This run uses the ASAP7 PDK with modified .lib files. The gates' delay, capacitance and power values were changed, so the results differ from those of the original ASAP7. The other PDK files (.lef, .gds, wire RC) are unchanged.

[config.mk]
export PLATFORM = asap7
export DESIGN_NAME = instr_fetch_queue_flat
export DESIGN_NICKNAME = d
export VERILOG_FILES = /design/src/rtl/instr_fetch_queue_if.sv /design/src/rtl/instr_fetch_queue.sv /design/src/flat_wrapper.sv
export SDC_FILE = /design/constraint.sdc
export NUM_CORES = 1
export LEC_CHECK = 0
export ABC_AREA = 0
export BC_NLDM_LIB_FILES = /design/modified/asap7sc7p5t_AO_RVT_FF_nldm_211120.lib /design/modified/asap7sc7p5t_INVBUF_RVT_FF_nldm_220122.lib /design/modified/asap7sc7p5t_OA_RVT_FF_nldm_211120.lib /design/modified/asap7sc7p5t_SIMPLE_RVT_FF_nldm_211120.lib /design/modified/asap7sc7p5t_SEQ_RVT_FF_nldm_220123.lib
export BUFFER_PORTS_ARGS = -buffer_cell BUFx2_ASAP7_75t_R
export CAP_MARGIN = 20
export CORE_AREA = 0.8 0.8 24 19.6
export CORNER = BC
export DETAILED_ROUTE_END_ITERATION = 8
export DIE_AREA = 0 0 24.8 20.4
export GPL_TIMING_DRIVEN = 0
export PLACE_DENSITY = 0.88
export SLEW_MARGIN = 20
export SYNTH_ARGS = -nofsm -noshare
export SYNTH_HDL_FRONTEND = slang
export SYNTH_SLANG_ARGS = --single-unit
[constraint.sdc]
# times in ps, capacitances in fF
create_clock -name clk -period 280 [get_ports clk]
set_input_delay 28 -clock clk [delete_from_list [all_inputs] [get_ports clk]]
set_output_delay 28 -clock clk [all_outputs]
set_load 2 [all_outputs]
[src/rtl/instr_fetch_queue_if.sv]
// Fetch-queue bus: redirect request, synchronous instruction-memory read port and decode handshake.
// master is the fetch queue itself; slave is the surrounding pipeline/memory.
interface instr_fetch_queue_if #(
    parameter int size = 32
);
    logic            redirect;
    logic [size-1:0] redirect_pc;
    logic            imem_en;
    logic [size-1:0] imem_addr;
    logic [size-1:0] imem_data;
    logic            out_valid;
    logic            out_ready;
    logic [size-1:0] out_instr;
    logic [size-1:0] out_pc;
    logic [size-1:0] out_pc_4;
    logic [3:0]      count;

    modport master (
        input  redirect, redirect_pc, imem_data, out_ready,
        output imem_en, imem_addr, out_valid, out_instr, out_pc, out_pc_4, count
    );

    modport slave (
        output redirect, redirect_pc, imem_data, out_ready,
        input  imem_en, imem_addr, out_valid, out_instr, out_pc, out_pc_4, count
    );
endinterface

[src/rtl/instr_fetch_queue.sv]
// Instruction prefetch queue: credit-based reads from a 1-cycle synchronous memory into a DEPTH-entry FIFO.
// Define FETCH_PERF_EN to add saturating perf_fetched / perf_flushed counters.
module instr_fetch_queue #(
    parameter int size  = 32,
    parameter int DEPTH = 4
) (
    input  logic                clk,
    input  logic                reset,
    instr_fetch_queue_if.master bus
`ifdef FETCH_PERF_EN
    ,
    output logic [15:0]         perf_fetched,
    output logic [15:0]         perf_flushed
`endif
);

    localparam int PTR_W = $clog2(DEPTH);

    typedef enum logic [1:0] {BOOT, FETCH, HOLD} state_t;

    state_t           r_state;
    logic [size-1:0]  r_fetch_pc;
    logic             r_inflight;
    logic [size-1:0]  r_issue_pc;
    logic [3:0]       r_count;
    logic [PTR_W-1:0] r_rd_ptr;
    logic [PTR_W-1:0] r_wr_ptr;
    logic [size-1:0]  r_instr_q [DEPTH];
    logic [size-1:0]  r_pc_q    [DEPTH];

    logic w_credit;
    logic w_issue;
    logic w_push;
    logic w_pop;

    // An in-flight read already owns a slot, so issue only while slots remain after it lands.
    assign w_credit = ({1'b0, r_count} + 5'(r_inflight)) < 5'(DEPTH);
    assign w_issue  = (r_state == FETCH) && w_credit && !bus.redirect;
    assign w_pop    = (r_count != 4'd0) && bus.out_ready;
    assign w_push   = r_inflight && !bus.redirect;

    assign bus.imem_en   = w_issue;
    assign bus.imem_addr = r_fetch_pc;
    assign bus.out_valid = (r_count != 4'd0);
    assign bus.out_instr = r_instr_q[r_rd_ptr];
    assign bus.out_pc    = r_pc_q[r_rd_ptr];
    assign bus.out_pc_4  = r_pc_q[r_rd_ptr] + size'(1);
    assign bus.count     = r_count;

    always_ff @(posedge clk or negedge reset) begin
        if (!reset) begin
            r_state <= BOOT;
        end else begin
            case (r_state)
                BOOT:    r_state <= FETCH;
                FETCH:   if (!bus.redirect && !w_credit) r_state <= HOLD;
                HOLD:    if (bus.redirect || w_credit) r_state <= FETCH;
                default: r_state <= BOOT;
            endcase
        end
    end

    always_ff @(posedge clk or negedge reset) begin
        if (!reset) begin
            r_fetch_pc <= '0;
            r_inflight <= 1'b0;
            r_issue_pc <= '0;
        end else begin
            r_inflight <= w_issue;
            if (bus.redirect) begin
                r_fetch_pc <= bus.redirect_pc;
            end else if (w_issue) begin
                r_fetch_pc <= r_fetch_pc + size'(1);
                r_issue_pc <= r_fetch_pc;
            end
        end
    end

    always_ff @(posedge clk or negedge reset) begin
        if (!reset) begin
            r_rd_ptr <= '0;
            r_wr_ptr <= '0;
            r_count  <= '0;
        end else if (bus.redirect) begin
            r_rd_ptr <= '0;
            r_wr_ptr <= '0;
            r_count  <= '0;
        end else begin
            if (w_push) r_wr_ptr <= r_wr_ptr + PTR_W'(1);
            if (w_pop)  r_rd_ptr <= r_rd_ptr + PTR_W'(1);
            r_count <= r_count + 4'(w_push) - 4'(w_pop);
        end
    end

    // NOTE: the storage is reset because the head entry drives out_instr/out_pc directly,
    // and those must read as zero during reset; at DEPTH <= 8 this is a handful of flops.
    always_ff @(posedge clk or negedge reset) begin
        if (!reset) begin
            for (int i = 0; i < DEPTH; i++) begin
                r_instr_q[i] <= '0;
                r_pc_q[i]    <= '0;
            end
        end else if (w_push) begin
            r_instr_q[r_wr_ptr] <= bus.imem_data;
            r_pc_q[r_wr_ptr]    <= r_issue_pc;
        end
    end

`ifdef FETCH_PERF_EN
    logic [15:0] r_perf_fetched;
    logic [15:0] r_perf_flushed;
    logic [3:0]  w_flush_n;
    logic [16:0] w_flushed_sum;

    // Entries left after this cycle's handshake, plus the read killed in flight.
    assign w_flush_n     = r_count - 4'(w_pop) + 4'(r_inflight);
    assign w_flushed_sum = {1'b0, r_perf_flushed} + 17'(w_flush_n);

    always_ff @(posedge clk or negedge reset) begin
        if (!reset) begin
            r_perf_fetched <= '0;
            r_perf_flushed <= '0;
        end else begin
            if (w_push && (r_perf_fetched != 16'hFFFF)) r_perf_fetched <= r_perf_fetched + 16'd1;
            if (bus.redirect) r_perf_flushed <= w_flushed_sum[16] ? 16'hFFFF : w_flushed_sum[15:0];
        end
    end

    assign perf_fetched = r_perf_fetched;
    assign perf_flushed = r_perf_flushed;
`endif

endmodule

[src/flat_wrapper.sv]
// flat-port wrapper written by rule: the top's interface ports become plain ports
module instr_fetch_queue_flat 
#(
    parameter int size  = 32,
    parameter int DEPTH = 4
)
  (clk, reset, bus_redirect, bus_redirect_pc, bus_imem_data, bus_out_ready, bus_imem_en, bus_imem_addr, bus_out_valid, bus_out_instr, bus_out_pc, bus_out_pc_4, bus_count);
  instr_fetch_queue_if #(.size(size)) bus_i ();
  input  logic clk;
  input  logic reset;
  input wire logic [$bits(bus_i.redirect)-1:0] bus_redirect;
  input wire logic [$bits(bus_i.redirect_pc)-1:0] bus_redirect_pc;
  input wire logic [$bits(bus_i.imem_data)-1:0] bus_imem_data;
  input wire logic [$bits(bus_i.out_ready)-1:0] bus_out_ready;
  output wire logic [$bits(bus_i.imem_en)-1:0] bus_imem_en;
  output wire logic [$bits(bus_i.imem_addr)-1:0] bus_imem_addr;
  output wire logic [$bits(bus_i.out_valid)-1:0] bus_out_valid;
  output wire logic [$bits(bus_i.out_instr)-1:0] bus_out_instr;
  output wire logic [$bits(bus_i.out_pc)-1:0] bus_out_pc;
  output wire logic [$bits(bus_i.out_pc_4)-1:0] bus_out_pc_4;
  output wire logic [$bits(bus_i.count)-1:0] bus_count;
  assign bus_i.redirect = bus_redirect;
  assign bus_i.redirect_pc = bus_redirect_pc;
  assign bus_i.imem_data = bus_imem_data;
  assign bus_i.out_ready = bus_out_ready;
  assign bus_imem_en = bus_i.imem_en;
  assign bus_imem_addr = bus_i.imem_addr;
  assign bus_out_valid = bus_i.out_valid;
  assign bus_out_instr = bus_i.out_instr;
  assign bus_out_pc = bus_i.out_pc;
  assign bus_out_pc_4 = bus_i.out_pc_4;
  assign bus_count = bus_i.count;
  instr_fetch_queue #(.size(size), .DEPTH(DEPTH)) u_core (.clk(clk), .reset(reset), .bus(bus_i));
endmodule
[asap7_excerpts/config.mk]
# Some lines of asap7/config.mk
# The design's config.mk overrides what is set with ?=.
export DONT_USE_CELLS          = *x1p*_ASAP7* *xp*_ASAP7*
export DONT_USE_CELLS          += SDF* ICG*
export IO_PLACER_H             ?= M4
export IO_PLACER_V             ?= M5
export PLACE_DENSITY ?= 0.60
export MIN_ROUTING_LAYER       ?= M2
export MIN_CLK_ROUTING_LAYER   ?= M4
export MAX_ROUTING_LAYER       ?= M7
[asap7_excerpts/tech.lef]
# Some lines of asap7/lef/asap7_tech_1x_201209.lef
LAYER M1
  TYPE ROUTING ;
  DIRECTION VERTICAL ;
  PITCH 0.036 ;
  WIDTH 0.018 ;
END M1
LAYER M2
  TYPE ROUTING ;
  DIRECTION HORIZONTAL ;
  WIDTH 0.018 ;
  PITCH 0.045 0.036 ;
END M2
LAYER M3
  TYPE ROUTING ;
  DIRECTION VERTICAL ;
  PITCH 0.036 ;
  WIDTH 0.018 ;
END M3
LAYER M4
  TYPE ROUTING ;
  DIRECTION HORIZONTAL ;
  PITCH 0.048 ;
  WIDTH 0.024 ;
END M4
LAYER M5
  TYPE ROUTING ;
  DIRECTION VERTICAL ;
  PITCH 0.048 ;
  WIDTH 0.024 ;
END M5
LAYER M6
  TYPE ROUTING ;
  DIRECTION HORIZONTAL ;
  PITCH 0.064 ;
  WIDTH 0.032 ;
END M6
LAYER M7
  TYPE ROUTING ;
  DIRECTION VERTICAL ;
  PITCH 0.064 ;
  WIDTH 0.032 ;
  TYPE ROUTING ;
  DIRECTION VERTICAL ;
END M7
# Some lines of asap7/lef/asap7sc7p5t_28_R_1x_220121a.lef
SITE asap7sc7p5t
  CLASS CORE ;
  SIZE 0.054 BY 0.270 ;
END asap7sc7p5t
[asap7_excerpts/setRC.tcl]
# Some lines of asap7/setRC.tcl
# kohm/um and fF/um, for estimates until the routed wires are extracted.
set_layer_rc -layer M2 -resistance 4.62311E-02 -capacitance 1.84542E-01
set_layer_rc -layer M3 -resistance 3.63251E-02 -capacitance 1.53955E-01
set_layer_rc -layer M4 -resistance 2.03083E-02 -capacitance 1.89434E-01
set_layer_rc -layer M5 -resistance 1.93005E-02 -capacitance 1.71593E-01
set_layer_rc -layer M6 -resistance 1.18619E-02 -capacitance 1.76146E-01
set_layer_rc -layer M7 -resistance 1.25311E-02 -capacitance 1.47030E-01
set_wire_rc -signal -resistance 3.23151E-02 -capacitance 1.73323E-01
set_wire_rc -clock -resistance 5.13971E-02 -capacitance 1.44549E-01
[asap7_excerpts/modified/cells.lib]
/* modified .lib (not the original values) */
/* An excerpt, not the whole library; the values are the modified ones that the flow read. Cells:
   for some kinds of gate, the type with the most instances after synthesis of run 1. Some cells of
   the worst setup path after synthesis of run 1 are included. Some of that path's arcs have their
   delay table, with only the index points near the path's slews and loads. Where several tables fit
   an arc's edges, the slowest sets its delay; tables that set no delay on this path are left out.
   The other tables are samples, cut to their first index points. Units and nominal conditions, the
   same in each file, are given once. Everything else is left out. */
/* /design/modified/asap7sc7p5t_AO_RVT_FF_nldm_211120.lib (modified) */
library (asap7sc7p5t_AO_RVT_FF_nldm_211120) {
  delay_model : table_lookup;
  capacitive_load_unit (1,ff);
  leakage_power_unit : "1pW";
  time_unit : "1ps";
  voltage_unit : "1V";
  nom_voltage : 0.77;
  lu_table_template (delay_template_7x7_x1) {
    variable_1 : input_net_transition;
    variable_2 : total_output_net_capacitance;
  }
  power_lut_template (power_template_7x7_x1) {
    variable_1 : input_transition_time;
    variable_2 : total_output_net_capacitance;
  }
  cell (AO21x1_ASAP7_75t_R) {
    area : 0.08748;
    leakage_power () {
      value : 67.2524;
    }
    pin (Y) {
      direction : output;
      function : "(A1 * A2) + (B)";
      timing () {
        related_pin : "A1";
        timing_sense : positive_unate;
        timing_type : combinational;
        cell_rise (delay_template_7x7_x1) {
          index_1 ("5, 10, 20");
          index_2 ("0.72, 1.44, 2.88");
          values ( \
            "14.5205, 17.1992, 21.9972", \
            "15.5544, 18.2375, 23.0291", \
            "17.2662, 19.9984, 24.841" \
          );
        }
      }
      internal_power () {
        related_pin : "B";
        when : "(!A1 * !A2)";
        rise_power (power_template_7x7_x1) {
          index_1 ("5, 10, 20");
          index_2 ("0.72, 1.44, 2.88");
          values ( \
            "0.0772291, 0.0808623, 0.0840131", \
            "0.0735208, 0.0765105, 0.0797717", \
            "0.0713496, 0.0740596, 0.0775037" \
          );
        }
      }
    }
    pin (A1) {
      direction : input;
      capacitance : 0.675809;
      rise_capacitance : 0.675809;
      fall_capacitance : 0.666641;
    }
    pin (A2) {
      direction : input;
      capacitance : 0.691249;
      rise_capacitance : 0.691249;
      fall_capacitance : 0.691061;
    }
    pin (B) {
      direction : input;
      capacitance : 0.691565;
      rise_capacitance : 0.683232;
      fall_capacitance : 0.691565;
    }
  }
}
/* /design/modified/asap7sc7p5t_INVBUF_RVT_FF_nldm_220122.lib (modified) */
library (asap7sc7p5t_INVBUF_RVT_FF_nldm_211120) {
  lu_table_template (delay_template_7x7_x1) {
    variable_1 : input_net_transition;
    variable_2 : total_output_net_capacitance;
  }
  cell (BUFx2_ASAP7_75t_R) {
    area : 0.0729;
    leakage_power () {
      value : 67.8433;
    }
    pin (Y) {
      direction : output;
      function : "A";
      timing () {
        related_pin : "A";
        timing_sense : positive_unate;
        timing_type : combinational;
        cell_rise (delay_template_7x7_x1) {
          index_1 ("5, 10, 20");
          index_2 ("2.88, 5.76, 11.52");
          values ( \
            "15.6002, 19.8243, 27.8171", \
            "17.1824, 21.4091, 29.4004", \
            "19.9822, 24.1982, 32.1884" \
          );
        }
      }
    }
    pin (A) {
      direction : input;
      capacitance : 0.646287;
      rise_capacitance : 0.646287;
      fall_capacitance : 0.645911;
    }
  }
  cell (INVx1_ASAP7_75t_R) {
    area : 0.04374;
    leakage_power () {
      value : 45.0104;
    }
    pin (Y) {
      direction : output;
      function : "!A";
      timing () {
        related_pin : "A";
        timing_sense : negative_unate;
        timing_type : combinational;
        cell_rise (delay_template_7x7_x1) {
          index_1 ("5, 10");
          index_2 ("0.72, 1.44");
          values ( \
            "3.39772, 4.68966", \
            "4.36463, 5.78979" \
          );
        }
      }
    }
    pin (A) {
      direction : input;
      capacitance : 0.765762;
      rise_capacitance : 0.765719;
      fall_capacitance : 0.765762;
    }
  }
}
/* /design/modified/asap7sc7p5t_OA_RVT_FF_nldm_211120.lib (modified) */
library (asap7sc7p5t_OA_RVT_FF_nldm_211120) {
  lu_table_template (delay_template_7x7_x1) {
    variable_1 : input_net_transition;
    variable_2 : total_output_net_capacitance;
  }
  cell (OA211x2_ASAP7_75t_R) {
    area : 0.11664;
    pin (Y) {
      direction : output;
      function : "(A1 * B * C) + (A2 * B * C)";
      timing () {
        related_pin : "A1";
        timing_sense : positive_unate;
        timing_type : combinational;
        cell_rise (delay_template_7x7_x1) {
          index_1 ("10, 20, 40, 80");
          index_2 ("1.44, 2.88, 5.76");
          values ( \
            "14.7529, 16.7329, 20.1317", \
            "16.6936, 18.7217, 22.1077", \
            "19.881, 21.9373, 25.3636", \
            "24.1147, 26.1761, 29.5891" \
          );
        }
      }
    }
    pin (A1) {
      direction : input;
      capacitance : 0.476226;
      rise_capacitance : 0.472242;
      fall_capacitance : 0.476226;
    }
    pin (A2) {
      direction : input;
      capacitance : 0.501969;
      rise_capacitance : 0.501659;
      fall_capacitance : 0.501969;
    }
    pin (B) {
      direction : input;
      capacitance : 0.384575;
      rise_capacitance : 0.384575;
      fall_capacitance : 0.378656;
    }
    pin (C) {
      direction : input;
      capacitance : 0.39359;
      rise_capacitance : 0.39359;
      fall_capacitance : 0.386445;
    }
  }
  cell (OA21x2_ASAP7_75t_R) {
    area : 0.10206;
    leakage_power () {
      value : 97.0823;
    }
    pin (Y) {
      direction : output;
      function : "(A1 * B) + (A2 * B)";
    }
    pin (A1) {
      direction : input;
      capacitance : 0.544154;
      rise_capacitance : 0.536906;
      fall_capacitance : 0.544154;
    }
    pin (A2) {
      direction : input;
      capacitance : 0.570671;
      rise_capacitance : 0.570671;
      fall_capacitance : 0.57061;
    }
    pin (B) {
      direction : input;
      capacitance : 0.559962;
      rise_capacitance : 0.559962;
      fall_capacitance : 0.553742;
    }
  }
  cell (OA222x2_ASAP7_75t_R) {
    area : 0.17496;
    pin (Y) {
      direction : output;
      function : "(A1 * B1 * C1) + (A1 * B1 * C2) + (A1 * B2 * C1) + (A1 * B2 * C2) + (A2 * B1 * C1) + (A2 * B1 * C2) + (A2 * B2 * C1) + (A2 * B2 * C2)";
      timing () {
        related_pin : "B2";
        timing_sense : positive_unate;
        timing_type : combinational;
        when : "(!A1 * A2 * !B1 * !C1 * C2)";
        cell_rise (delay_template_7x7_x1) {
          index_1 ("5, 10");
          index_2 ("2.88, 5.76, 11.52");
          values ( \
            "20.3752, 23.9424, 30.0735", \
            "21.1136, 24.6973, 30.8186" \
          );
        }
      }
    }
    pin (A1) {
      direction : input;
      capacitance : 0.574506;
      rise_capacitance : 0.574335;
      fall_capacitance : 0.574506;
    }
    pin (A2) {
      direction : input;
      capacitance : 0.536238;
      rise_capacitance : 0.529305;
      fall_capacitance : 0.536238;
    }
    pin (B1) {
      direction : input;
      capacitance : 0.535153;
      rise_capacitance : 0.535153;
      fall_capacitance : 0.529113;
    }
    pin (B2) {
      direction : input;
      capacitance : 0.49507;
      rise_capacitance : 0.49388;
      fall_capacitance : 0.49507;
    }
    pin (C1) {
      direction : input;
      capacitance : 0.538241;
      rise_capacitance : 0.538241;
      fall_capacitance : 0.531929;
    }
    pin (C2) {
      direction : input;
      capacitance : 0.508859;
      rise_capacitance : 0.507961;
      fall_capacitance : 0.508859;
    }
  }
}
/* /design/modified/asap7sc7p5t_SIMPLE_RVT_FF_nldm_211120.lib (modified) */
library (asap7sc7p5t_SIMPLE_RVT_FF_nldm_250407) {
  lu_table_template (delay_template_7x7) {
    variable_1 : input_net_transition;
    variable_2 : total_output_net_capacitance;
  }
  power_lut_template (power_template_7x7) {
    variable_1 : input_transition_time;
    variable_2 : total_output_net_capacitance;
  }
  cell (AND2x2_ASAP7_75t_R) {
    area : 0.08748;
    cell_leakage_power : 71.2838;
    leakage_power () {
      value : 71.2838;
    }
    pin (Y) {
      direction : output;
      function : "(A * B)";
      timing () {
        related_pin : "A";
        timing_sense : positive_unate;
        timing_type : combinational;
        cell_rise (delay_template_7x7) {
          index_1 ("20, 40");
          index_2 ("2.88, 5.76, 11.52");
          values ( \
            "13.934, 16.97, 22.5217", \
            "15.727, 18.8169, 24.4329" \
          );
        }
      }
      internal_power () {
        related_pin : "B";
        rise_power (power_template_7x7) {
          index_1 ("5, 10, 20");
          index_2 ("1.44, 2.88, 5.76");
          values ( \
            "0.404232, 0.417731, 0.430723", \
            "0.398119, 0.409919, 0.424226", \
            "0.390427, 0.397725, 0.41305" \
          );
        }
      }
    }
    pin (A) {
      direction : input;
      capacitance : 0.458077;
      rise_capacitance : 0.458077;
      fall_capacitance : 0.448931;
    }
    pin (B) {
      direction : input;
      capacitance : 0.467379;
      rise_capacitance : 0.466673;
      fall_capacitance : 0.467379;
    }
  }
  cell (AND3x1_ASAP7_75t_R) {
    area : 0.08748;
    pin (Y) {
      direction : output;
      function : "(A * B * C)";
      timing () {
        related_pin : "C";
        timing_sense : positive_unate;
        timing_type : combinational;
        cell_rise (delay_template_7x7) {
          index_1 ("10, 20");
          index_2 ("0.72, 1.44");
          values ( \
            "12.4628, 14.283", \
            "13.3018, 15.1281" \
          );
        }
      }
    }
    pin (A) {
      direction : input;
      capacitance : 0.529191;
      rise_capacitance : 0.528462;
      fall_capacitance : 0.529191;
    }
    pin (B) {
      direction : input;
      capacitance : 0.496082;
      rise_capacitance : 0.496082;
      fall_capacitance : 0.487034;
    }
    pin (C) {
      direction : input;
      capacitance : 0.522788;
      rise_capacitance : 0.522788;
      fall_capacitance : 0.513117;
    }
  }
  cell (FAx1_ASAP7_75t_R) {
    area : 0.20412;
    cell_leakage_power : 159.973;
    leakage_power () {
      value : 159.973;
    }
    pin (CON) {
      direction : output;
      function : "(!A * !B) + (!A * !CI) + (!B * !CI)";
      timing () {
        related_pin : "A";
        timing_sense : negative_unate;
        timing_type : combinational;
        cell_rise (delay_template_7x7) {
          index_1 ("5, 10");
          index_2 ("0.72, 1.44");
          values ( \
            "16.5744, 21.0347", \
            "18.1725, 22.6477" \
          );
        }
      }
    }
    pin (SN) {
      direction : output;
      function : "(A * B * !CI) + (A * !B * CI) + (!A * B * CI) + (!A * !B * !CI)";
    }
    pin (A) {
      direction : input;
      capacitance : 2.41107;
      rise_capacitance : 2.41107;
      fall_capacitance : 2.40885;
    }
    pin (B) {
      direction : input;
      capacitance : 2.64554;
      rise_capacitance : 2.64168;
      fall_capacitance : 2.64554;
    }
    pin (CI) {
      direction : input;
      capacitance : 1.94852;
      rise_capacitance : 1.94587;
      fall_capacitance : 1.94852;
    }
  }
  cell (NAND2x1_ASAP7_75t_R) {
    area : 0.08748;
    cell_leakage_power : 77.4042;
    leakage_power () {
      value : 77.4042;
    }
    pin (Y) {
      direction : output;
      function : "(!A) + (!B)";
      timing () {
        related_pin : "A";
        timing_sense : negative_unate;
        timing_type : combinational;
        cell_rise (delay_template_7x7) {
          index_1 ("5, 10");
          index_2 ("0.72, 1.44, 2.88");
          values ( \
            "5.50601, 6.92761, 9.691", \
            "6.66973, 8.09982, 10.882" \
          );
        }
      }
    }
    pin (A) {
      direction : input;
      capacitance : 0.884764;
      rise_capacitance : 0.884764;
      fall_capacitance : 0.857154;
    }
    pin (B) {
      direction : input;
      capacitance : 0.886051;
      rise_capacitance : 0.884731;
      fall_capacitance : 0.886051;
    }
  }
  cell (NOR2x1_ASAP7_75t_R) {
    area : 0.08748;
    cell_leakage_power : 64.2221;
    leakage_power () {
      value : 64.2221;
    }
    pin (Y) {
      direction : output;
      function : "(!A * !B)";
      timing () {
        related_pin : "A";
        timing_sense : negative_unate;
        timing_type : combinational;
        cell_rise (delay_template_7x7) {
          index_1 ("5, 10, 20");
          index_2 ("0.72, 1.44, 2.88");
          values ( \
            "6.31528, 8.07355, 11.5125", \
            "7.44964, 9.26403, 12.7202", \
            "8.91106, 11.0743, 14.9147" \
          );
        }
      }
    }
    pin (A) {
      direction : input;
      capacitance : 1.00228;
      rise_capacitance : 0.96853;
      fall_capacitance : 1.00228;
    }
    pin (B) {
      direction : input;
      capacitance : 1.01585;
      rise_capacitance : 1.01585;
      fall_capacitance : 1.01405;
    }
  }
  cell (OR2x2_ASAP7_75t_R) {
    area : 0.08748;
    cell_leakage_power : 171.946;
    leakage_power () {
      value : 171.946;
    }
    pin (Y) {
      direction : output;
      function : "(A) + (B)";
      timing () {
        related_pin : "A";
        timing_sense : positive_unate;
        timing_type : combinational;
        cell_rise (delay_template_7x7) {
          index_1 ("5, 10, 20");
          index_2 ("1.44, 2.88");
          values ( \
            "12.5697, 14.6423", \
            "13.9431, 16.0104", \
            "16.5316, 18.5988" \
          );
        }
      }
    }
    pin (A) {
      direction : input;
      capacitance : 0.602825;
      rise_capacitance : 0.589587;
      fall_capacitance : 0.602825;
    }
    pin (B) {
      direction : input;
      capacitance : 0.600644;
      rise_capacitance : 0.600644;
      fall_capacitance : 0.600045;
    }
  }
  cell (TIEHIx1_ASAP7_75t_R) {
    area : 0.04374;
    cell_leakage_power : 0.882143;
    leakage_power () {
      value : 0.882143;
    }
    pin (H) {
      direction : output;
      function : "1";
    }
  }
  cell (XNOR2x2_ASAP7_75t_R) {
    area : 0.16038;
    cell_leakage_power : 169.802;
    leakage_power () {
      value : 169.802;
    }
    pin (Y) {
      direction : output;
      function : "(A * B) + (!A * !B)";
    }
    pin (A) {
      direction : input;
      capacitance : 0.876614;
      rise_capacitance : 0.871422;
      fall_capacitance : 0.876614;
    }
    pin (B) {
      direction : input;
      capacitance : 0.821615;
      rise_capacitance : 0.821615;
      fall_capacitance : 0.743756;
    }
  }
  cell (XOR2x2_ASAP7_75t_R) {
    area : 0.16038;
    pin (Y) {
      direction : output;
      function : "(A * !B) + (!A * B)";
      timing () {
        related_pin : "B";
        timing_sense : non_unate;
        timing_type : combinational;
        cell_rise (delay_template_7x7) {
          index_1 ("5, 10");
          index_2 ("1.44, 2.88");
          values ( \
            "20.9055, 23.2096", \
            "22.345, 24.6557" \
          );
        }
      }
    }
    pin (A) {
      direction : input;
      capacitance : 0.806619;
      rise_capacitance : 0.744162;
      fall_capacitance : 0.806619;
    }
    pin (B) {
      direction : input;
      capacitance : 0.876209;
      rise_capacitance : 0.876209;
      fall_capacitance : 0.870912;
    }
  }
}
/* /design/modified/asap7sc7p5t_SEQ_RVT_FF_nldm_220123.lib (modified) */
library (asap7sc7p5t_SEQ_RVT_FF_nldm_220123) {
  lu_table_template (delay_template_7x7) {
    variable_1 : input_net_transition;
    variable_2 : total_output_net_capacitance;
  }
  power_lut_template (passive_power_template_7x1) {
    variable_1 : input_transition_time;
  }
  cell (DFFASRHQNx1_ASAP7_75t_R) {
    area : 0.37908;
    leakage_power () {
      value : 221.178;
    }
    pin (QN) {
      direction : output;
      function : "IQN";
      timing () {
        related_pin : "CLK";
        timing_sense : non_unate;
        timing_type : rising_edge;
        cell_rise (delay_template_7x7) {
          index_1 ("5, 10");
          index_2 ("1.44, 2.88");
          values ( \
            "35.2139, 40.2857", \
            "36.5409, 41.6151" \
          );
        }
      }
    }
    pin (CLK) {
      direction : input;
      capacitance : 0.553467;
      rise_capacitance : 0.553467;
      fall_capacitance : 0.553254;
      internal_power () {
        when : "(!D * !RESETN * !SETN * !QN)";
        rise_power (passive_power_template_7x1) {
          index_1 ("5, 10, 20");
          values ( \
            "0.24084, 0.237355, 0.23398" \
          );
        }
      }
    }
    pin (D) {
      direction : input;
      capacitance : 0.685772;
      rise_capacitance : 0.685772;
      fall_capacitance : 0.682562;
    }
    pin (RESETN) {
      direction : input;
      capacitance : 0.8832;
      rise_capacitance : 0.8832;
      fall_capacitance : 0.880333;
    }
    pin (SETN) {
      direction : input;
      capacitance : 1.28091;
      rise_capacitance : 1.27832;
      fall_capacitance : 1.28091;
    }
    ff (IQN,IQNN) {
      clear : "!SETN";
      clocked_on : "CLK";
      next_state : "!D";
      preset : "!RESETN";
    }
  }
}
# results with the modified .lib
======== After elaboration in Yosys (flattened, before gate mapping) ========
Index checks and enable logic that the tools add are counted.
word-level totals
  bits in registers ....................... 331
  memories kept ........................... 0
  ROM bits ................................ 0
  bits of input ports ..................... 68
  latch bits .............................. 0
  RAM bits ................................ 0
  logic and storage cells ................. 69
  output and inout port bits .............. 134
cells by class
  bitwise gates (word level) .............. 3
  magnitude comparators ................... 4
  $add $sub $neg .......................... 7
  div/mod/pow operators ................... 0
  multiply operators ...................... 0
  equal/unequal tests ..................... 4
  reduce and logical (&&, ||, !) cells .... 16
  multiplexer cells ....................... 20
  shift-type cells ........................ 0
operators with widths
  kind                                                         number
  bitwise mux 128 bit                                          2
  two-way mux 32 bit                                           7
  binary-select mux 32 bit (select 2 bit)                      2
  adder 32 x 1 -> 32 bit (second input constant)               2
  demux 32 bit (select 2 bit)                                  1
  two-way mux 2 bit                                            6
  greater-or-equal comparator 3 bit (second input constant)    2
  logical AND 1 bit                                            6
  NOT 2 -> 3 bit                                               2
  one-hot mux 2 bit (3 select lines)                           1
  nonzero test 2 bit                                           3
  adder 4 x 1 -> 5 bit                                         1
  less-than comparator 5 x 3 -> 1 bit (second input constant)  1
  adder 2 x 1 -> 2 bit (second input constant)                 2
  adder 4 x 1 -> 4 bit                                         1
  two-way mux 4 bit                                            1
  AND reduction 2 bit                                          2
  nonzero test 4 bit                                           1
  subtractor 4 x 1 -> 4 bit                                    1
  less-than comparator 3 x 1 -> 1 bit (second input constant)  1
  == test 2 x 1 -> 1 bit (second input constant)               1
  == test 2 bit (second input constant)                        1
  zero test 1 bit                                              2
  zero test 2 bit                                              1
  4 further kinds                                              4

======== Logic depth before layout (Yosys ltp) ========
Gate-level depths: netlist of run 1.
  word-level depth ........................ 6
  gate-level depth with buffers ........... 11
  depth with buffers taken out ............ 10

======== Worst setup path after synthesis of run 1 ========
OpenSTA, ideal clock, no wires.
  path type ............................... reg2out
  start ................................... register u_core.r_rd_ptr[0]
  end ..................................... output port bus_out_pc_4[22]
  arrival ................................. 216.4 ps
  path buffers ............................ 4
  cell stages (with the launch flop) ...... 11
  setup slack ............................. 35.6 ps
  cell sequence ........................... DFFASRHQNx1 > BUFx6f > BUFx6f > BUFx2 > OA211x2 > OA222x2 > AND3x1 > BUFx2 > AND2x2 > AND4x1 > XOR2x2
between the ends
  word-level cells in the longest chain between the ends .. 5
RTL lines
  element                                                RTL line                 text
  start, declared                                        instr_fetch_queue.sv:26  logic [PTR_W-1:0] r_rd_ptr;
  start signal, assigned                                 instr_fetch_queue.sv:90  if (w_pop) r_rd_ptr <= r_rd_ptr + PTR_W'(1);
  NOT 2 -> 3 bit (not written as such)                   instr_fetch_queue.sv:47  assign bus.out_pc_4 = r_pc_q[r_rd_ptr] + size'(1);
  binary-select mux 32 bit (select 2 bit)                instr_fetch_queue.sv:47
  two-way mux 32 bit (not written as such) (2 in a row)  instr_fetch_queue.sv:47
  adder 32 x 1 -> 32 bit                                 instr_fetch_queue.sv:47
  end, declared                                          flat_wrapper.sv:20       output wire logic [$bits(bus_i.out_pc_4)-1:0] bus_out_pc_4;
Every way passes these cells. The select of a mux whose other input is x is not followed.

======== Final worst setup path of run 1 ========
  start ................................... register u_core.r_rd_ptr[0]
  end ..................................... output port bus_out_pc_4[29]
Same word-level chain as after synthesis.

======== Cells and area after synthesis of run 1, for the excerpt's cell types ========
cells by type
  library cell                   number  area of all instances (sq um)
  DFFASRHQNx1                    331     125.475
  AO21x1                         238     20.820
  AND2x2                         180     15.746
  NAND2x1                        168     14.697
  INVx1                          157     6.867
  BUFx2                          124     9.040
  NOR2x1                         114     9.973
  OA21x2                         84      8.573
  OA211x2                        81      9.448
  OR2x2                          42      3.674
  XNOR2x2                        26      4.170
  AND3x1                         22      1.925
  XOR2x2                         16      2.566
  OA222x2                        4       0.700
  FAx1                           1       0.204
  TIEHIx1                        1       0.044
  types not in the excerpt (24)  192     22.060
  total                          1781    255.981

======== Worst setup path after synthesis of run 1, arc by arc ========
OpenSTA, ideal clock, no wires.
start of the path
  path type ............................... reg2out
  launch clock arrival .................... 0.0 ps
arcs
  library cell  pins       edges         input slew (ps)  load (fF)  arc delay (ps)  output arrival (ps)
  DFFASRHQNx1   CLK to QN  rise to rise  0.0              1.49       34.1            34.1
  BUFx6f        A to Y     rise to rise  16.3             6.11       16.7            50.8
  BUFx6f        A to Y     rise to rise  10.0             8.41       16.2            67.0
  BUFx2         A to Y     rise to rise  12.1             5.67       21.9            88.9
  OA211x2       A1 to Y    rise to rise  20.3             1.09       16.3            105.2
  OA222x2       B2 to Y    rise to rise  6.5              4.05       22.1            127.2
  AND3x1        C to Y     rise to rise  13.5             0.65       12.6            139.8
  BUFx2         A to Y     rise to rise  6.2              5.89       20.4            160.2
  AND2x2        A to Y     rise to rise  21.0             5.94       17.2            177.4
  AND4x1        D to Y     rise to rise  15.1             0.88       16.3            193.7
  XOR2x2        B to Y     rise to rise  8.2              2.00       22.7            216.4
end of the path
  arrival ................................. 216.4 ps
  required time ........................... 252.0 ps
  setup slack ............................. 35.6 ps

# results with the modified .lib
==> results of run 1 <==
-- registers in the layout, indices dropped and copies added, names as in the netlist --
signal / cells
u_core.bus.count: 4
u_core.r_state: 2
u_core.r_pc_q: 128
u_core.r_rd_ptr: 2
u_core.r_inflight: 1
u_core.r_issue_pc: 32
u_core.r_instr_q: 128
u_core.r_wr_ptr: 2
u_core.bus.imem_addr: 32
-- cells by family after synthesis --
group                    Yosys count  share of synthesized area
flip-flops                       331                      0.490
AND/OR/NAND/NOR                  576                      0.199
buffers and inverters            292                     0.0665
XOR/XNOR                          49                     0.0311
other                              1                   0.000171
AO/OA/AOI/OAI                    530                      0.211
adder cells (fa/ha/maj)            2                    0.00131
-- layout by cell type, fill, tap and decap left out, drive strengths merged, types with 26 or more instances in the layout --
cell       count
AND2         180
AO21         241
AOI21         92
BUF          517
DFFASRHQN    331
INV          160
NAND2        168
NOR2         114
OA21          84
OA211         81
OR2           42
OR3           26
TIEHI        331
XNOR2         29
-- layer usage --
layer	part of all wire	vias to the layer above	GRT usage
M1	-	6859	-
M2	0.32	10727	0.362
M3	0.50	2003	0.300
M4	0.16	196	0.0288
M5	0.029	2	0.0231
M6	0.00098	0	0
M7	0	-	0
-- through the flow --
stage	utilization	hold slack (ps)	worst slack [ps]	instance area, sq um	cells
3_5_place_dp	0.673	36.4	-11.1	290	2454
5_1_grt	0.723	0.413	-61.0	312	2635
2_1_floorplan	-	13.3	35.6	270	2111
6_report	0.723	1.66	-53.7	312	2635
4_1_cts	0.723	0.308	-50.3	312	2633
3_3_place_gp	0.670	36.1	-244	289	2450
-- what timing repair did --
action                                 CTS  global route
pin swaps                                3            11
setup buffers                           13             1
setup endpoints to repair               73            72
endpoints found under the hold margin  258             0
gates cloned                             5             1
gates resized for setup                104             4
hold buffers                           145             0
-- area by class of cell --
type | count | area share
Timing Repair Buffer | 370 | 0.0921
Sequential cell | 331 | 0.402
Buffer | 122 | 0.0371
Tie cell | 331 | 0.0464
Inverter | 158 | 0.0223
Clock buffer | 25 | 0.0199
Clock inverter | 3 | 0.00154
Multi-Input combinational cell | 1157 | 0.366
Tap cell | 138 | 0.0129
-- power by group through the flow --
stage | logic, uW | registers [uW] | clock network [uW]
final | 4210 | 2620 | 1050
after global routing | 4390 | 2650 | 1090
after CTS | 4160 | 2610 | 1050
after detailed placement | 3930 | 2640 | 0
after global placement | 3860 | 2660 | 0
after floorplan | 3030 | 2540 | 0
-- worst paths after layout --
check	start	endpoint	slack, ps
setup / recovery	u_core.r_rd_ptr[0]$_DFFE_PN0P_	bus_out_pc_4[29]	-54
hold / removal	bus_imem_data[0]	u_core.r_instr_q[64]$_DFFE_PN0P_	2
setup reg to reg	u_core.bus.imem_addr[9]$_DFFE_PN0P_	u_core.bus.imem_addr[27]$_DFFE_PN0P_	25
hold reg to reg	u_core.r_pc_q[106]$_DFFE_PN0P_	u_core.r_pc_q[106]$_DFFE_PN0P_	37
max in group asynchronous	reset	u_core.r_instr_q[56]$_DFFE_PN0P_	55
min in group asynchronous	reset	u_core.bus.imem_addr[8]$_DFFE_PN0P_	11
-- critical path, cell delays in order, from the launching register on --
cell and delay (ps):
DFFASRHQNx1_ASAP7_75t_R 40, BUFx6f_ASAP7_75t_R 19, BUFx12f_ASAP7_75t_R 19, BUFx12f_ASAP7_75t_R 16
OA211x2_ASAP7_75t_R 14, OA222x2_ASAP7_75t_R 23, AND4x1_ASAP7_75t_R 20, AND3x4_ASAP7_75t_R 16
BUFx6f_ASAP7_75t_R 16, AND3x4_ASAP7_75t_R 15, XOR2x1_ASAP7_75t_R 13, BUFx3_ASAP7_75t_R 15
==> summary.txt, run 1 <==
outcome - finished, violations left
failing checks - negative setup slack
HPWL reported at the end of detailed placement - 4290 um
pin count of the biggest net entering global routing - 95
P per Cell Area - 25,300 nW/um^2
synth-to-layout area growth - 22.0%
area share of the leading cell type in the synthesized netlist - 0.490
top fanout value on the critical path - 8
First-pass DRT Iterations - 4
core footprint - 432 sq um
leading cell types by total area after synthesis - DFFASRHQNx1_ASAP7_75t_R 49%, AO21x1_ASAP7_75t_R 8.1%, AND2x2_ASAP7_75t_R 6.2%, NAND2x1_ASAP7_75t_R 5.7%, AOI21x1_ASAP7_75t_R 4.2%
M2 Wirelength - 1940 um
warning count from the yosys run - 1
Total Nets Final - 2,557
sequential fraction of design power - 0.333
register clock-pin slew on the reported worst setup and hold paths - 21 ps
width of the die - 24.8 um
GRT Overall Usage - 0.145
Clock Path Buffers - 3
setup repair after global routing missed its margin - yes
max frequency - 3000 MHz
clock tree from TritonCTS - done
switching power total - 3670 uW
clock buffer count from CTS - 17
worst hold path depth - 4
commonest cells in the netlist - 331 x DFFASRHQNx1_ASAP7_75t_R, 238 x AO21x1_ASAP7_75t_R, 180 x AND2x2_ASAP7_75t_R
leakage power figure - 0.167 uW
internal power of the cells - 4210 uW
Arrival @ worst endpoint - 306 ps
final setup violation count - 66
# Max-Cap Violations - 0
DRC violations left - 0
Initial Util - 0.593
share of the clock period used by the worst path - 1.19
Multi-input gate area - 114 sq um
clock sink total - 331
Cell variety after synth - 40
diode insertion count for antenna repair - 0
fraction of layout instances using a drive strength above 1 - 0.393
clock group share of total power - 0.133
number of top-level design ports - 202
Synth Instances - 1,781
relative contribution of combinational cells to total power - 0.534
routability congestion estimate - 0.600
site row count - 69
total detailed-routing wirelength - 6130 um
Die Area - 506 sq um
Vias - 19,787
Final Hold Violating Endpoints - 0
depth of the CTS H-tree - 1
residual overflow from global routing - 0
global-route wire length before repair - 9510 um
top flip-flop cell by instance count after synthesis - DFFASRHQNx1_ASAP7_75t_R
number of antenna-violating nets in the routed design - 0
worst-skew pair later-pin latency - 69 ps
overall power of the completed layout - 7890 uW
synthesized cell area - 256 sq um
average footprint of a synthesized cell - 0.144 sq um
Worst Setup Path Type - flip-flop to output port
part of the Yosys area used for sequential elements - 0.490
vias in the first global route - 17,977
worst clock skew - 6.10 ps
type of the worst min-delay path - input port to flip-flop
setup TNS - -2217 ps
amount of wire on M4 after detailed routing - 968 um
initial detailed-routing violation count - 497
cell with the most instances after synthesis - DFFASRHQNx1_ASAP7_75t_R
worst slew margin relative to its limit - 0.394
cell taking the most area after synthesis - DFFASRHQNx1_ASAP7_75t_R
FILL cells - 1,883
asr flop ratio synth - 1.00
sequential cell area - 125 sq um
critical path capture point type - output port
#FFs+latches synth - 331
crit path time final - 334 ps
max-slew violation count - 0
fraction of power spent switching nets - 0.466
count of cells along the worst register-to-register path - 8
IO buf count - 201
via count normalized by instance count - 7.51
post-route setup slack - -53.7 ps
peak supply drop - 8.72 mV
wire length per cell - 2.33 um
CTS root buffer - BUFx8_ASAP7_75t_R
M3 WL post-DR - 3040 um
Worst EP required - 252 ps
kind of start point of the critical path - flip-flop
actual transition at the worst max-transition pin - 194 ps
chip height - 20.4 um
(Power assumes the default switching activity.)
==> run 2, diff against run 1 <==
==> constraint.sdc (replaced) <==
# times in ps, capacitances in fF
create_clock -name clk -period 280 [get_ports clk]
set_input_delay 42 -clock clk [delete_from_list [all_inputs] [get_ports clk]]
set_output_delay 42 -clock clk [all_outputs]
set_load 2 [all_outputs]
# results with the modified .lib
==> run 2 against run 1 <==
- the run still ends with negative setup slack unresolved
- sequential share of layout area grew 0.55 points
- clock power hardly changed
- wire length is 2.3% lower
- maximum frequency fell by 3.8%
- setup slack got worse by 13 ps
- clock skew is 0.62 ps higher
- die area is the same
- critical path depth unchanged
- non-clock buffer count is 64 lower
- register-to-register slack better by 11 ps
- total power increased by 0.20%
==> summary.txt, run 2 (same netlist as run 1, synthesis figures left out) <==
outcome - finished, violations left
failing checks - negative setup slack
IO buf count - 201 (unchanged)
pin count of the biggest net entering global routing - 95 (unchanged)
most common library cell in the layout ignoring fill and taps - BUFx2_ASAP7_75t_R
actual transition at the worst max-transition pin - 181 ps (-12.8 ps)
max frequency - 2880 MHz (-3.8%)
share of the clock period used by the worst path - 1.24 (+0.0468)
max-slew violation count - 0 (unchanged)
type of the worst min-delay path - input port to flip-flop
Clock Path Buffers - 3 (unchanged)
Worst Setup Path Type - flip-flop to output port
ordered list of cells on the worst path - BUFx6f, BUFx12f, BUFx12f, OA211x2, OA222x2, AND4x1, AND3x4, BUFx6f, AND3x4, XOR2x1, BUFx3
Vias - 19,368 (-2.1%)
via count normalized by instance count - 7.53 (+0.32%)
CTS root buffer - BUFx8_ASAP7_75t_R
First-pass DRT Iterations - 4 (unchanged)
width of the die - 24.8 um (unchanged)
reg-to-reg setup timing slack - 36 ps (+11 ps)
kind of start point of the critical path - flip-flop
final setup violation count - 76 (+15%)
global-route wire length before repair - 9300 um (-2.3%)
crit path time final - 347 ps (+13.1 ps)
Total Nets Final - 2,493 (-2.5%)
top library cells by usage in the layout, fill and taps aside - 352 x BUFx2_ASAP7_75t_R, 331 x DFFASRHQNx1_ASAP7_75t_R, 331 x TIEHIx1_ASAP7_75t_R, 226 x AO21x1_ASAP7_75t_R, 179 x AND2x2_ASAP7_75t_R
worst-skew pair later-pin latency - 70 ps (about the same)
post-route setup slack - -66.8 ps (-13.1 ps)
Initial Util - 0.593 (unchanged)
largest registers - u_core.r_instr_q x128, u_core.r_pc_q x128
Arrival @ worst endpoint - 305 ps (about the same)
Critical Path Source - u_core.r_rd_ptr[0]$_DFFE_PN0P_
worst clock skew - 6.72 ps (+0.625 ps)
number of antenna-violating nets in the routed design - 0 (unchanged)
diode insertion count for antenna repair - 0 (unchanged)
post-route core utilization - 0.714 (-0.00980)
residual overflow from global routing - 0 (unchanged)
initial detailed-routing violation count - 478 (-3.8%)
critical path's slowest cell - DFFASRHQNx1_ASAP7_75t_R
HPWL reported at the end of detailed placement - 4290 um (unchanged)
register clock-pin slew on the reported worst setup and hold paths - 22 ps (about the same)
GRT Overall Usage - 0.142 (-0.00322)
clock sink total - 331 (unchanged)
largest stage delay on the critical path - 40 ps (about the same)
top fanout value on the critical path - 8 (unchanged)
reg2reg start - u_core.bus.imem_addr[9]$_DFFE_PN0P_
leakage power figure - 0.166 uW (-0.83%)
setup repair after global routing missed its margin - yes
FILL cells - 1,965 (+4.4%)
synth-to-layout area growth - 20.3%
fraction of layout instances using a drive strength above 1 - 0.377 (-0.0156)
number of top-level design ports - 202 (unchanged)
clock buffer count from CTS - 17 (unchanged)
# Max-Cap Violations - 0 (unchanged)
worst slew margin relative to its limit - 0.434 (+0.0400)
vias in the first global route - 17,596 (-2.1%)
smallest hold slack - 2.16 ps (+0.497 ps)
depth of the CTS H-tree - 1 (unchanged)
routability congestion estimate - 0.600 (unchanged)
Die Area - 506 sq um (unchanged)
chip height - 20.4 um (unchanged)
site row count - 69 (unchanged)
peak supply drop - 8.78 mV (+0.62%)
core footprint - 432 sq um (unchanged)
total detailed-routing wirelength - 5990 um (-2.3%)
Final Hold Violating Endpoints - 0 (unchanged)
Worst EP required - 238 ps (-14 ps)
clock tree from TritonCTS - done
launch point of the worst hold path - bus_imem_data[12]
DRC violations left - 0 (unchanged)
P per Cell Area - 25,700 nW/um^2 (+1.6%)
wire length per cell - 2.33 um (+0.17%)
critical path capture point type - output port
## run 2: worst max-delay path, delay by kind of cell, from the launching register on
| family | cells | cell delay, ps |
|---|---|---|
| and+or+nand+nor | 3 | 51 |
| DFF | 1 | 40 |
| xor gates and xnor gates | 1 | 13 |
| buffers and inverters | 5 | 83 |
| AOI/OAI and AO/OA | 2 | 38 |
## run 2: power by group
part / switching (uW) / internal [uW]
Sequential: 606 / 2020
Combinational: 2410 / 1820
Clock: 652 / 394
Total: 3670 / 4230
## run 2: metal layers
layer	routed length (um)	GRT usage
M5	169	0.0216
M3	2960	0.291
M4	950	0.0285
M6	0	0
M2	1920	0.357
M7	0	0
## run 2: area by class of cell
| cell class | instances | area [sq um] | area share |
|---|---|---|---|
| Clock buffer | 25 | 6.23 | 0.0202 |
| Buffer | 122 | 11.6 | 0.0376 |
| Tie cell | 331 | 14.5 | 0.0470 |
| Sequential cell | 331 | 125 | 0.407 |
| Multi-Input combinational cell | 1157 | 114 | 0.371 |
| Inverter | 158 | 6.97 | 0.0226 |
| Timing Repair Buffer | 306 | 24.4 | 0.0793 |
| Tap cell | 138 | 4.02 | 0.0131 |
| Clock inverter | 3 | 0.481 | 0.00156 |
## run 2: final timing paths
kind                       cells after the start                                   end
max                                           11                      bus_out_pc_4[26]
min                                            3      u_core.r_instr_q[76]$_DFFE_PN0P_
max reg2reg                                    7  u_core.bus.imem_addr[28]$_DFFE_PN0P_
min reg2reg                                    2         u_core.r_pc_q[21]$_DFFE_PN0P_
max in group asynchronous                      6     u_core.r_instr_q[112]$_DFFE_PN0P_
min in group asynchronous                      4  u_core.bus.imem_addr[11]$_DFFE_PN0P_
## run 2: timing repair
action | in CTS | in global routing
hold buffers | 78 | 0
setup buffers | 14 | 3
cloned | 5 | 1
endpoints found under the setup margin | 80 | 80
hold endpoints to repair | 173 | 0
pin swaps | 8 | 11
resized for setup | 107 | 15
## run 2: through the flow
stage	setup TNS [ps]	worst slack [ps]	power [uW]	instance area [sq um]	std cells
global placement	-75567	-258	6510	289	2450
global route	-4003	-75.0	8150	308	2571
detailed placement	-872	-25.1	6570	290	2454
finish	-3164	-66.8	7900	308	2571
CTS	-2990	-64.3	7820	307	2567
floorplan	0	21.6	5570	270	2111
==> run 3, diff against run 2 <==
Settings changed: CORE_AREA 0.8 0.8 24 19.6 to 0.8 0.8 33.6 27.3, CTS_BUF_LIST from default to BUFx4_ASAP7_75t_R BUFx8_ASAP7_75t_R, DIE_AREA 0 0 24.8 20.4 to 0 0 34.4 28.1, PLACE_DENSITY 0.88 to 0.54.
# results with the modified .lib
==> run 3 against run 2 <==
- total power increased by 6.2%
- non-clock buffer count increased by 2
- largest power group unchanged
- wire length increased by 16%
- cell count increased by 5.9%
- via count decreased by 1.4%
- largest cell class unchanged
- the flow still finishes with violations (negative setup slack)
- sequential power about the same
- clock skew decreased by 0.79 ps
- final area increased by 3.3%
- highest routed layer unchanged
- clock power increased by 25%
- hold slack improved by 3.3 ps
- sequential cell count unchanged
- sequential share of layout area decreased by 1.3 points
==> summary.txt, run 3 (same netlist as run 1, synthesis figures left out) <==
synth-to-layout area growth - 24.3%
launch point of the worst hold path - bus_out_ready
fraction of layout instances using a drive strength above 1 - 0.390 (+0.0127)
leakage power figure - 0.172 uW (+3.8%)
diode insertion count for antenna repair - 0 (unchanged)
post-route core utilization - 0.367 (-0.347)
total detailed-routing wirelength - 6950 um (+16%)
peak supply drop - 6.97 mV (-21%)
vias in the first global route - 17,467 (-0.73%)
post-place setup slack - -33.9 ps (-8.86 ps)
Total Nets Final - 2,519 (+1.0%)
setup repair after global routing missed its margin - yes
routability congestion estimate - 0.555 (-7.5%)
top fanout value on the critical path - 7 (-1)
clock tree from TritonCTS - done
share of the clock period used by the worst path - 1.25 (+0.00996)
Worst Setup Path Type - flip-flop to output port
via count normalized by instance count - 7.01 (-6.9%)
initial detailed-routing violation count - 392 (-18%)
Die Area - 967 sq um (+91%)
reg-to-reg setup timing slack - 31 ps (-5 ps)
global-route wire length before repair - 10,400 um (+11%)
number of top-level design ports - 202 (unchanged)
IO buf count - 201 (unchanged)
endpoint with the worst hold slack - u_core.bus.count[3]$_DFF_PN0_
residual overflow from global routing - 0 (unchanged)
CTS root buffer - BUFx8_ASAP7_75t_R
critical path capture point type - output port
register clock-pin slew on the reported worst setup and hold paths - 13 ps (-9 ps)
width of the die - 34.4 um (+39%)
Initial Util - 0.295 (-0.298)
HPWL reported at the end of detailed placement - 4930 um (+15%)
count of cells along the worst register-to-register path - 7 (unchanged)
post-route setup slack - -69.6 ps (-2.79 ps)
max frequency - 2860 MHz (-0.80%)
kind of start point of the critical path - flip-flop
DRC violations left - 0 (unchanged)
GRT Overall Usage - 0.0852 (-0.0568)
post-detailed-placement cell area - 293 sq um (+0.97%)
crit path time final - 350 ps (+2.79 ps)
Arrival @ worst endpoint - 308 ps (+3 ps)
actual transition at the worst max-transition pin - 247 ps (+66.5 ps)
worst hold path depth - 3 (unchanged)
type of the worst min-delay path - input port to flip-flop
worst clock skew - 5.93 ps (-0.790 ps)
failing checks - negative setup slack
top library cells by usage in the layout, fill and taps aside - 331 x DFFASRHQNx1_ASAP7_75t_R, 331 x TIEHIx1_ASAP7_75t_R, 301 x BUFx2_ASAP7_75t_R, 226 x AO21x1_ASAP7_75t_R, 178 x AND2x2_ASAP7_75t_R
pin count of the biggest net entering global routing - 92 (-3.2%)
P per Cell Area - 26,400 nW/um^2 (+2.8%)
final setup violation count - 114 (+50%)
Final Hold Violating Endpoints - 0 (unchanged)
core footprint - 867 sq um (+100%)
Clock Path Buffers - 3 (unchanged)
First-pass DRT Iterations - 3 (-1)
site row count - 98 (+42%)
Worst EP required - 238 ps (about the same)
number of antenna-violating nets in the routed design - 0 (unchanged)
worst flop-to-flop path endpoint - u_core.bus.imem_addr[28]$_DFFE_PN0P_
clock buffer count from CTS - 41 (+24)
worst slew margin relative to its limit - 0.227 (-0.208)
largest registers - u_core.r_instr_q x128, u_core.r_pc_q x128
outcome - finished, violations left
wire length per cell - 2.55 um (+9.4%)
Vias - 19,093 (-1.4%)
# Max-Cap Violations - 0 (unchanged)
max-slew violation count - 0 (unchanged)
chip height - 28.1 um (+38%)
worst-skew pair later-pin latency - 71 ps (about the same)
area of all placed cells without fillers - 318 sq um (+3.3%)
depth of the CTS H-tree - 2 (+1)
clock sink total - 331 (unchanged)
reg2reg start - u_core.bus.imem_addr[9]$_DFFE_PN0P_
[run 3: worst max-delay path, stage by stage (launching register included)]
cell,delay (ps)
DFFASRHQNx1_ASAP7_75t_R,38
BUFx6f_ASAP7_75t_R,21
BUFx12f_ASAP7_75t_R,20
BUFx6f_ASAP7_75t_R,18
NAND2x1_ASAP7_75t_R,6
OA211x2_ASAP7_75t_R,14
OA22x2_ASAP7_75t_R,14
AND4x1_ASAP7_75t_R,19
AND3x4_ASAP7_75t_R,17
BUFx6f_ASAP7_75t_R,17
AND3x1_ASAP7_75t_R,14
XOR2x1_ASAP7_75t_R,13
BUFx3_ASAP7_75t_R,15
[run 3: layer usage]
metal  up-vias  global-route usage  routed length, um
M7           -                   0                  0
M6           0                   0                  0
M5           0              0.0173                194
M4         207              0.0210                618
M3        1212               0.166               3250
M2       10874               0.213               2880
M1        6800                   -                  -
[run 3: worst max-delay path by stage]
stage / to / cells after the start / slack, ps / start
after floorplan: bus_out_pc_4[22] / 10 / 22 / u_core.r_rd_ptr[0]$_DFFE_PN0P_
after global placement: u_core.bus.imem_addr[8]$_DFFE_PN0P_ / 1 / -302 / reset
after detailed placement: bus_out_pc_4[26] / 11 / -34 / u_core.r_rd_ptr[0]$_DFFE_PN0P_
after CTS: bus_out_pc_4[31] / 11 / -71 / u_core.r_rd_ptr[0]$_DFFE_PN0P_
after global routing: bus_out_pc_4[31] / 11 / -80 / u_core.r_rd_ptr[0]$_DFFE_PN0P_
final: bus_out_pc_4[31] / 12 / -70 / u_core.r_rd_ptr[0]$_DFFE_PN0P_
[run 3: repair_timing]
item / CTS / global route
gates resized for setup: 169 / 46
hold buffers: 79 / 1
setup buffers: 14 / 4
endpoints found under the setup margin: 84 / 79
endpoints found under the hold margin: 224 / 4
gates cloned: 6 / 0
pin swaps: 6 / 16
[run 3: report_power, final]
group          total [uW]  internal, uW  switching [uW]  leakage [uW]
Combinational        4450          1950            2500         0.119
Sequential           2630          2020             603        0.0459
Clock                1310           584             726       0.00725
Total                8390          4560            3830         0.172
[run 3: metrics by stage]
step	hold WS (ps)	cells	setup TNS [ps]	power, uW
3_5_place_dp	37.0	2561	-1339	6680
6_report	5.45	2723	-3399	8390
2_1_floorplan	27.3	2111	0	5570
3_3_place_gp	36.3	2558	-83264	6670
4_1_cts	0.152	2718	-3350	8340
5_1_grt	0.917	2723	-4121	8750
[run 3: layout make-up]
class,count,area [sq um]
Clock inverter,6,0.525
Fill cell,4218,549
Tap cell,246,7.17
Inverter,158,6.95
Tie cell,331,14.5
Sequential cell,331,125
Multi-Input combinational cell,1157,115
Clock buffer,64,10.1
Timing Repair Buffer,308,25.9
Buffer,122,13.1
